## src/rtl/ieee_adder_arbiter.sv

```systemverilog
// Round-robin arbiter sharing one pipelined ieee_adder between two requesters, with tag-tracked result return.
// Build option: define ADDER_ARB_FIXED_PRIO_EN to make requester 0 always win contention.
`timescale 1ns/1ps

module ieee_adder_arbiter #(
  parameter int LATENCY = 3,
  parameter int CNT_W   = 16
) (
  input  logic               clock_in,
  input  logic               reset_in,
  input  logic [1:0]         req_valid,
  output logic [1:0]         req_ready,
  input  logic [63:0]        req_a,
  input  logic [63:0]        req_b,
  input  logic [1:0]         req_op,
  output logic [31:0]        adder_a,
  output logic [31:0]        adder_b,
  output logic               adder_op,
  input  logic [31:0]        adder_c,
  output logic [1:0]         resp_valid,
  output logic [31:0]        resp_data,
  output logic [2:0]         inflight,
  output logic [2*CNT_W-1:0] issue_cnt
);

  logic [1:0]       grant;
  logic             transfer;
  logic             sel;
  logic [LATENCY:0] tag_v;
  logic [LATENCY:0] tag_id;
  logic             resp_any;
  logic [CNT_W-1:0] cnt0;
  logic [CNT_W-1:0] cnt1;

`ifndef ADDER_ARB_FIXED_PRIO_EN
  logic last_grant;
`endif

  always_comb begin
    grant = 2'b00;
    if (!reset_in) begin
      unique case (req_valid)
        2'b01:   grant = 2'b01;
        2'b10:   grant = 2'b10;
`ifdef ADDER_ARB_FIXED_PRIO_EN
        2'b11:   grant = 2'b01;
`else
        2'b11:   grant = last_grant ? 2'b01 : 2'b10;
`endif
        default: grant = 2'b00;
      endcase
    end
  end

  assign req_ready = grant;
  assign transfer  = |grant;
  assign sel       = grant[1];

`ifndef ADDER_ARB_FIXED_PRIO_EN
  always_ff @(posedge clock_in) begin
    if (reset_in)      last_grant <= 1'b1;
    else if (transfer) last_grant <= sel;
  end
`endif

  // Operand registers present zeros on idle cycles so the adder sees a quiet bus.
  always_ff @(posedge clock_in) begin
    if (reset_in || !transfer) begin
      adder_a  <= '0;
      adder_b  <= '0;
      adder_op <= 1'b0;
    end else begin
      adder_a  <= sel ? req_a[63:32] : req_a[31:0];
      adder_b  <= sel ? req_b[63:32] : req_b[31:0];
      adder_op <= sel ? req_op[1] : req_op[0];
    end
  end

  // Stage 0 aligns with the operand registers; stage LATENCY aligns with adder_c.
  always_ff @(posedge clock_in) begin
    if (reset_in) begin
      tag_v  <= '0;
      tag_id <= '0;
    end else begin
      tag_v  <= {tag_v[LATENCY-1:0], transfer};
      tag_id <= {tag_id[LATENCY-1:0], sel};
    end
  end

  assign resp_any   = tag_v[LATENCY];
  assign resp_valid = {resp_any & tag_id[LATENCY], resp_any & ~tag_id[LATENCY]};
  assign resp_data  = adder_c;

  always_ff @(posedge clock_in) begin
    if (reset_in) begin
      inflight <= '0;
    end else if (transfer && !resp_any) begin
      inflight <= inflight + 3'd1;
    end else if (!transfer && resp_any) begin
      inflight <= inflight - 3'd1;
    end
  end

  always_ff @(posedge clock_in) begin
    if (reset_in) begin
      cnt0 <= '0;
      cnt1 <= '0;
    end else begin
      if (grant[0]) cnt0 <= cnt0 + 1'b1;
      if (grant[1]) cnt1 <= cnt1 + 1'b1;
    end
  end

  assign issue_cnt = {cnt1, cnt0};

endmodule

```

## config.mk

```make
export PLATFORM = asap7
export DESIGN_NAME = ieee_adder_arbiter
export DESIGN_NICKNAME = d
export VERILOG_FILES = /design/src/rtl/ieee_adder_arbiter.sv
export SDC_FILE = /design/constraint.sdc
export NUM_CORES = 1
export LEC_CHECK = 0
export BUFFER_PORTS_ARGS = -buffer_cell BUFx2_ASAP7_75t_R
export CORE_MARGIN = 1.5
export CORE_UTILIZATION = 47
export CORNER = TC
export CTS_CLUSTER_DIAMETER = 40
export DETAILED_ROUTE_END_ITERATION = 10
export PLACE_DENSITY = 0.92
export SLEW_MARGIN = 20
export SYNTH_ARGS = -nofsm -noshare
export SYNTH_HDL_FRONTEND = slang
export SYNTH_SLANG_ARGS = --single-unit
```

## constraint.sdc

```tcl
# times in ps, capacitances in fF
create_clock -name clock_in -period 340 [get_ports clock_in]
set_input_delay 102 -clock clock_in [delete_from_list [all_inputs] [get_ports clock_in]]
set_output_delay 102 -clock clock_in [all_outputs]
set_load 2 [all_outputs]
```

==> results of run 1 <==
## metrics by stage
| step | power (mW) | area [um^2] | TNS (ps) | setup slack (ps) |
|---|---|---|---|---|
| floorplan | 0.5079 | 71.46 | 0 | 17.92 |
| global placement | 0.5494 | 88.52 | 0 | 1.440 |
| detailed placement | 0.5510 | 88.52 | -2.451 | -2.451 |
| CTS | 0.7997 | 90.96 | 0 | 7.952 |
| global route | 0.8177 | 90.96 | 0 | 2.004 |
| finish | 0.7945 | 90.96 | 0 | 12.08 |
## cells in the mapped netlist, types with 3 or more instances
cell type	n
NAND2x1	7
XNOR2x2	13
AO21x1	69
AND2x2	147
OAI21x1	12
OA21x2	3
DFFHQNx1	109
OR3x1	23
XNOR2x1	4
INVx1	107
OR4x1	8
OR5x1	4
AND3x1	15
OR2x2	4
NOR2x1	10
BUFx2	60
## flip-flops by register name, summed over array words and instances, names as in the netlist
register and cells:
tag_v 4, cnt1 16, cnt0 16, inflight 3, adder_op 1, last_grant 1
adder_a 32, tag_id 4, adder_b 32
## critical path: stages, from the launching register on
cell and delay, ps:
DFFHQNx1 58, INVx1 20, AO211x2 39, INVx2 15, BUFx2 25
## worst paths after layout
kind                                end  slack, ps               startpoint
hold reg to reg     tag_v[3]$_SDFF_PP0_         48      tag_v[2]$_SDFF_PP0_
setup / recovery           req_ready[1]         12  last_grant$_SDFFE_PP1P_
hold / removal      tag_v[3]$_SDFF_PP0_         48      tag_v[2]$_SDFF_PP0_
setup reg to reg  cnt1[11]$_SDFFE_PP0P_         48     cnt1[8]$_SDFFE_PP0P_
## power groups by stage
stage	clock network (mW)	logic (mW)	registers, mW
final	0.261	0.131	0.402
after global routing	0.276	0.138	0.403
after CTS	0.265	0.133	0.402
after detailed placement	0	0.132	0.419
after global placement	0	0.131	0.418
after floorplan	0	0.0900	0.418
## cell type report
class                      instances  area (um^2)  area share [%]
timing repair buffer             254        18.88           20.76
sequential                       109        31.78           34.94
inverter                         107        4.695           5.161
clock inverter                     3       0.3353          0.3686
multi-input combinational        324        30.53           33.56
tap                               90        2.624           2.885
clock buffer                      13        2.114           2.324
## layout by cell type, fill, tap and decap left out, types with 7 or more instances in the layout
| master | synthesis | layout |
|---|---|---|
| BUFx2 | 60 | 237 |
| AND2x2 | 147 | 147 |
| DFFHQNx1 | 109 | 109 |
| INVx1 | 107 | 106 |
| AO21x1 | 69 | 69 |
| OR3x1 | 23 | 23 |
| AND3x1 | 15 | 15 |
| BUFx3 | 1 | 15 |
| XNOR2x2 | 13 | 13 |
| OAI21x1 | 12 | 12 |
| NOR2x1 | 10 | 10 |
| BUFx4 | 0 | 9 |
| OR4x1 | 8 | 8 |
| NAND2x1 | 7 | 7 |
## cell families (layout without fill, tap and decap cells)
kind of cell    after synthesis  after routing
buf+inv                     168            377
compound gates               89             89
simple gates                218            218
xor+xnor                     17             17
flops                       109            109
## per-layer routing
metal / up-vias / track usage, % / wire [um]
M2: 2511 / 16.13 / 544
M4: 187 / 4.532 / 213
M5: 20 / 5.956 / 209
M7: - / 0 / 0
M3: 342 / 14.99 / 678
M6: 0 / 0.4105 / 5
M1: 2198 / - / -
==> flow_metrics.tcl, run 1 <==
set metrics [dict create \
    peakVddDrop_mv 2.709 \
    yosysTopAreaCellShare_pct 44.48 \
    via_per_inst 5.842 \
    drtPass1Iterations 3 \
    intPower_mw 0.6019 \
    post-cts-setup-buffer-count 0 \
    start_util_pct 47.77 \
    r2r_cells 5 \
    clock_skew_ps 4.443 \
    synth_area_leader_cell "DFFHQNx1" \
    drv_slew 0 \
    rsz0062_at_grt "false" \
    p_switching_mw 0.1926 \
    drive_gt1_share_pct 54.44 \
    num_vias 5258 \
    clk_pin_slew_ps 32 \
    grt_pass1_vias 5256 \
    hold_violations 0 \
    cts_max_level 3 \
    hold_class "reg2reg" \
    cts_tree "done" \
    syn_nets 767 \
    final_cells 900 \
    clock_sinks 109 \
    die_h_um 15.33 \
    n_antenna_cell 0 \
    drc 0 \
    p_clk_share_pct 32.9 \
    drt-wirelength-per-cell_um 1.836 \
    grt_pass1_wl_mm 2.475 \
    grt.overflow.total 0 \
    rows 45 \
    p_leak_nw 88.18 \
    synth_area_leaders "DFFHQNx1, AND2x2, AO21x1, INVx1, BUFx2" \
    synthAdderAreaFrac_pct 0 \
    die_w_um 15.33 \
    clk_latency_ps 67 \
    ys.flop_type "DFFHQNx1" \
    pin_count 302 \
    synth_cell_types 20 \
    syn_area_um2 71.46 \
    startpoint_type "flop" \
    status "complete, no violations" \
    dp_cells 884 \
    drtIter0Drc 130 \
    syn_to_final_growth_pct 27.30 \
    ys_ff_latch 109 \
    hold_ws_ps 48.30 \
    yosys.area_share.xor_xnor_pct 3.897 \
    grt_max_degree 51 \
    p_sw_share_pct 24.24 \
    fill_cells 787 \
    yosys_warnings 1 \
    relSlewSlack_pct 70.61 \
    setup-violations-final 0 \
    synth-simple-area-share_pct 27.01 \
    core_um2 149.6 \
    fmax_mhz 3050 \
    async_reset_ff_share_pct 0 \
    critPathArrivalTime_ps 226 \
    route.antenna.remaining_nets 0 \
    tightest_slew_ps 94.05 \
    cts_resized 0 \
    io_buffer_count 237 \
    track_usage_pct 8.415 \
    dp_hpwl_mm 1.360 \
    cts_buffer_depth 2 \
    ctsHoldBuffers 0 \
    power_density_nw_per_um2 8734 \
    finalCritPeriodShare_pct 96.45 \
    synth-compound-area-share_pct 11.81 \
    worstPathRequired_ps 238 \
    gp_congestion 0.5629 \
    cap_violations 0 \
    yosysSeqAreaShare_pct 44.48 \
    crit_fanout 4 \
    endpoint_kind "output port" \
    hold_depth 1 \
    die_area_um2 235.0 \
    p_seq_share_pct 50.6 \
    nNetsFinal 971 \
    cts_buffers 9 \
    wl_mm 1.652 \
    crit_type "reg2out" \
    syn_inst 601 \
    synth_comb_area_leader "simple AND/OR/NAND/NOR gates" \
    period_needed_ps 327.9 \
    finish.utilization_pct 60.81 \
    combPwrFrac_pct 16.5 \
    root_buffer "BUFx4" \
    avgSynthCellArea_um2 0.1189 \
]
No activity file was read; power rests on OpenSTA's default activity.
==> run 2, diff against run 1 <==
BUFFER_PORTS_ARGS = -buffer_cell BUFx3_ASAP7_75t_R   (was -buffer_cell BUFx2_ASAP7_75t_R)
CORE_UTILIZATION = 42   (was 47)
PLACE_DENSITY = 0.88   (was 0.92)
clock period = 290 ps   (was 340 ps; I/O delays follow)
==> run 2 against run 1 <==
The flow now finishes with violations (setup timing). Sequential power up 17%. Clock skew rose by 0.095 ps. Register-to-register slack worse by 52 ps. Design area is 5.7% higher. Die area up 9.5%. Worst setup slack got worse by 28 ps. Clock power barely moved. Combinational power is 37% higher. Largest power group unchanged.
==> flow_metrics.tcl, run 2 (synthesis results as in run 1) <==
set metrics [dict create \
    setup-violations-final 4 \
    wl_mm 1.760 \
    grt_pass1_vias 5281 \
    grt-busiest-layer "M2" \
    violations "setup timing" \
    cts_buffers 9 \
    nNetsFinal 989 \
    die_h_um 16.04 \
    crit_chain "BUFx3 > AO21x1 > BUFx3 > NOR2x1 > BUFx3" \
    start_util_pct 43.27 \
    crit_type "reg2out" \
    peakVddDrop_mv 4.186 \
    critPathArrivalTime_ps 219 \
    crit_path_top_delay_cell "DFFHQNx1" \
    grt_use_m2_pct 15.01 \
    dp_cells 898 \
    rsz0062_at_grt "true" \
    cts_max_level 3 \
    r2r-end "cnt0[6]$_SDFFE_PP0P_" \
    setup_ws_ps -16.27 \
    r2r_slack_ps -4 \
    route.antenna.remaining_nets 0 \
    power_density_nw_per_um2 9463 \
    drt-wirelength-per-cell_um 1.911 \
    cts_buffer_depth 2 \
    cts_tree "done" \
    drtPass1Iterations 3 \
    syn_to_final_growth_pct 34.60 \
    cpPeakStageDelay_ps 60 \
    drc 0 \
    hold_violations 0 \
    r2r_start "last_grant$_SDFFE_PP1P_" \
    min_to "tag_id[3]$_SDFF_PP0_" \
    via_per_inst 5.971 \
    cap_violations 0 \
    power_mw 0.9102 \
    fmax_mhz 3265 \
    final_cells 921 \
    hold_depth 1 \
    p_leak_nw 101.9 \
    tightest_slew_ps 72.21 \
    clock_skew_ps 4.538 \
    status "finished, violations left" \
    dp_hpwl_mm 1.459 \
    crit_family "buffers and inverters" \
    track_usage_pct 8.170 \
    use_m4_pct 4.489 \
    clock_sinks 109 \
    die_area_um2 257.4 \
    die_w_um 16.04 \
    worstPathRequired_ps 203 \
    core_um2 165.1 \
    rows 47 \
    critical_path_buf_inv_count 3 \
    gp_congestion 0.5694 \
    critical_path.most_common_cell "BUFx3" \
    n_antenna_cell 0 \
    clk_latency_ps 66 \
    min_from "tag_id[2]$_SDFF_PP0_" \
    largest_registers "adder_a x32, adder_b x32" \
    pin_count 302 \
    ctsHoldBuffers 0 \
    num_vias 5499 \
    grt.overflow.total 0 \
    grt_max_degree 37 \
    root_buffer "BUFx4" \
    period_needed_ps 306.3 \
    final_common_cell "BUFx3" \
    finish.utilization_pct 58.24 \
    grt_pass1_wl_mm 2.661 \
    clk_pin_slew_ps 30 \
    drv_slew 0 \
    endpoint_kind "output port" \
    finalCritPeriodShare_pct 105.6 \
    crit_fanout 2 \
    startpoint_type "flop" \
    fill_cells 817 \
    io_buffer_count 237 \
    critPathLaunch "last_grant$_SDFFE_PP1P_" \
    r2r_cells 7 \
    drtIter0Drc 83 \
    hold_class "reg2reg" \
    grt_util_m3_pct 14.15 \
    relSlewSlack_pct 77.43 \
    drive_gt1_share_pct 55.62 \
    final_cell_mix "BUFx3, AND2x2, DFFHQNx1, INVx1, AO21x1" \
]
run 2: stage by stage:
step / TNS [ps] / instance area, um^2 / setup WS, ps / hold slack, ps
finish: -26.58 / 96.18 / -16.27 / 48.52
global route: -85.89 / 96.18 / -27.79 / 45.15
CTS: -32.95 / 95.75 / -19.86 / 48.27
detailed placement: -1828 / 93.49 / -30.87 / 49.42
global placement: -1666 / 93.49 / -29.17 / 49.09
floorplan: 0 / 71.47 / 0.04718 / 48.86
run 2: per-layer routing:
| layer | part of all wire, % | wire (um) | vias to the layer above |
|---|---|---|---|
| M2 | 32 | 567 | 2640 |
| M1 | - | - | 2233 |
| M7 | 0 | 0 | - |
| M6 | 0.17 | 3 | 2 |
| M5 | 14 | 251 | 18 |
| M3 | 40 | 704 | 394 |
| M4 | 13 | 233 | 212 |
run 2: worst max-delay path by stage:
stage                                  to  slack, ps  cells past startpoint
floorplan           cnt0[13]$_SDFFE_PP0P_       0.05                      6
global placement    cnt1[11]$_SDFFE_PP0P_        -29                      8
detailed placement  cnt1[11]$_SDFFE_PP0P_        -31                      8
CTS                          req_ready[0]        -20                      5
global route                 req_ready[0]        -28                      5
finish                       req_ready[0]        -16                      5
run 2: timing repair:
action	in CTS	in global routing
gates resized for setup	5	1
setup endpoints to repair	3	5
pin swaps	2	8
cloned	0	1
setup buffers	3	4
run 2: layout make-up:
type	instances	area [um^2]	area share, %
tap	94	2.741	2.850
inverter	107	4.753	4.942
clock inverter	2	0.1458	0.1516
sequential	109	31.78	33.05
timing repair buffer	272	24.48	25.45
clock buffer	13	1.750	1.819
multi-input combinational	324	30.53	31.74
run 2: where the power goes:
group | total (mW) | switching, mW | internal [mW]
combinational | 0.179 | 0.0666 | 0.112
sequential | 0.472 | 0.00767 | 0.464
clock | 0.260 | 0.142 | 0.117
==> run 3, diff against run 2 <==
CORE_MARGIN = 1.2   (was 1.5)
clock period = 280 ps   (was 290 ps; I/O delays follow)
==> run 3 against run 2 <==
The flow still finishes with violations (setup timing). Flip-flop and latch count unchanged. Routed wire length down 4.0%. Non-clock buffer count down 7. Largest cell class unchanged. Largest power group unchanged.
==> flow_metrics.tcl, run 3 (synthesis results as in run 1) <==
set metrics [dict create \
    status "finished, violations left" \
    violations "setup timing" \
    track_usage_pct 8.648 \
    clock_sinks 109 \
    nNetsFinal 982 \
    endpoint_kind "output port" \
    dp_hpwl_mm 1.400 \
    syn_to_final_growth_pct 33.42 \
    io_buffer_count 237 \
    grt_pass1_vias 5340 \
    n_antenna_cell 0 \
    cts_tree "done" \
    crit_fanout 14 \
    rsz0062_at_grt "true" \
    hold_ws_ps 47.67 \
    wl_mm 1.689 \
    crit_type "in2out" \
    cap_violations 0 \
    drv_slew 0 \
    cts_buffers 9 \
    final_cells 914 \
    num_vias 5478 \
    root_buffer "BUFx4" \
    start_util_pct 43.45 \
    gp_congestion 0.5758 \
    final_cell_mix "BUFx3, AND2x2, DFFHQNx1, INVx1, AO21x1" \
    tns_ps -10.30 \
    tightest_slew_ps 76.35 \
    cts_max_level 3 \
    pin_count 302 \
    drtIter0Drc 107 \
    power_mw 0.9383 \
    drt-wirelength-per-cell_um 1.848 \
    worstPathRequired_ps 196 \
    core_um2 164.5 \
    hold_violations 0 \
    grt_max_degree 37 \
    largest_registers "adder_a x32, adder_b x32" \
    clk_latency_ps 66 \
    drive_gt1_share_pct 55.24 \
    peakVddDrop_mv 3.149 \
    drc 0 \
    period_needed_ps 290.3 \
    power_density_nw_per_um2 9842 \
    wl_m4_um 189 \
    p_leak_nw 100.5 \
    crit_chain "BUFx3 > BUFx3 > AO211x2 > INVx3 > BUFx6f" \
    critPathArrivalTime_ps 206 \
    relSlewSlack_pct 76.14 \
    finalCritPeriodShare_pct 103.7 \
    clock_skew_ps 4.719 \
    die_h_um 15.44 \
    wl_m2_um 576 \
    route.antenna.remaining_nets 0 \
    dp_cells 897 \
    dr_wl_m3_um 697 \
    final_common_cell "BUFx3" \
    rows 47 \
    fmax_mhz 3445 \
    startpoint_type "input port" \
    setup_ws_ps -10.30 \
    die_w_um 15.44 \
    crit_path_top_delay_cell "AO211x2" \
    via_per_inst 5.993 \
    cpPeakStageDelay_ps 38 \
    cts_buffer_depth 2 \
    die_area_um2 238.5 \
    drtPass1Iterations 4 \
    ctsHoldBuffers 0 \
    grt.overflow.total 0 \
    hold_class "in2reg" \
    setup-violations-final 1 \
    critical_path.most_common_cell "BUFx3" \
    clk_pin_slew_ps 31 \
    grt_pass1_wl_mm 2.632 \
]
[run 3: cell types whose count changed in the layout (fill, tap and decap cells not counted)]
cell	previous run	this run
BUFx2	2	1
BUFx3	259	257
BUFx6f	12	8
INVx3	2	3
INVx4	1	0
[run 3: critical path, delay by kind of cell]
family          cells  cell delay [ps]
compound gates      1               38
buf+inv             4               77
[run 3: report_power, final]
part,internal [mW],switching (mW),leakage (nW)
logic,0.113,0.0686,73.7
clock network,0.122,0.147,2.46
registers,0.481,0.00781,24.4
total,0.715,0.223,101
[run 3: metal layers]
metal,track usage [%],part of all wire [%],up-vias
M7,0,0,-
M6,0.7075,0.77,0
M5,6.641,13,26
M4,3.945,11,220
M3,15.42,41,390
M2,16.54,34,2623
M1,-,-,2219
[run 3: final timing paths]
| path | start | to | slack (ps) | cells past startpoint |
|---|---|---|---|---|
| max | reset_in | req_ready[1] | -10 | 5 |
| min | req_b[6] | adder_b[6]$_SDFF_PP0_ | 48 | 3 |
| max reg2reg | last_grant$_SDFFE_PP1P_ | cnt0[6]$_SDFFE_PP0P_ | 3 | 6 |
| min reg2reg | tag_id[2]$_SDFF_PP0_ | tag_id[3]$_SDFF_PP0_ | 48 | 1 |
[run 3: metrics by stage]
stage,setup slack (ps),util [%],area [um^2]
3_5_place_dp,-42.65,56.65,93.17
4_1_cts,-12.29,57.96,95.32
3_3_place_gp,-40.15,56.65,93.17
2_1_floorplan,-5.983,-,71.49
5_1_grt,-22.35,57.97,95.34
6_report,-10.30,57.97,95.34
[run 3: repair_timing]
| action | CTS | global route |
|---|---|---|
| setup buffers | 3 | 0 |
| pin swaps | 1 | 0 |
| resized for setup | 3 | 1 |
| endpoints found under the setup margin | 2 | 4 |
[run 3: layout make-up]
class	count	area [um^2]
repair buffers	265	23.65
fillers	820	69.12
well taps	94	2.741
clock buffers	13	1.750
clock inverters	2	0.1458
inverters	107	4.739
multi-input cells	324	30.53
flip-flops and latches	109	31.78
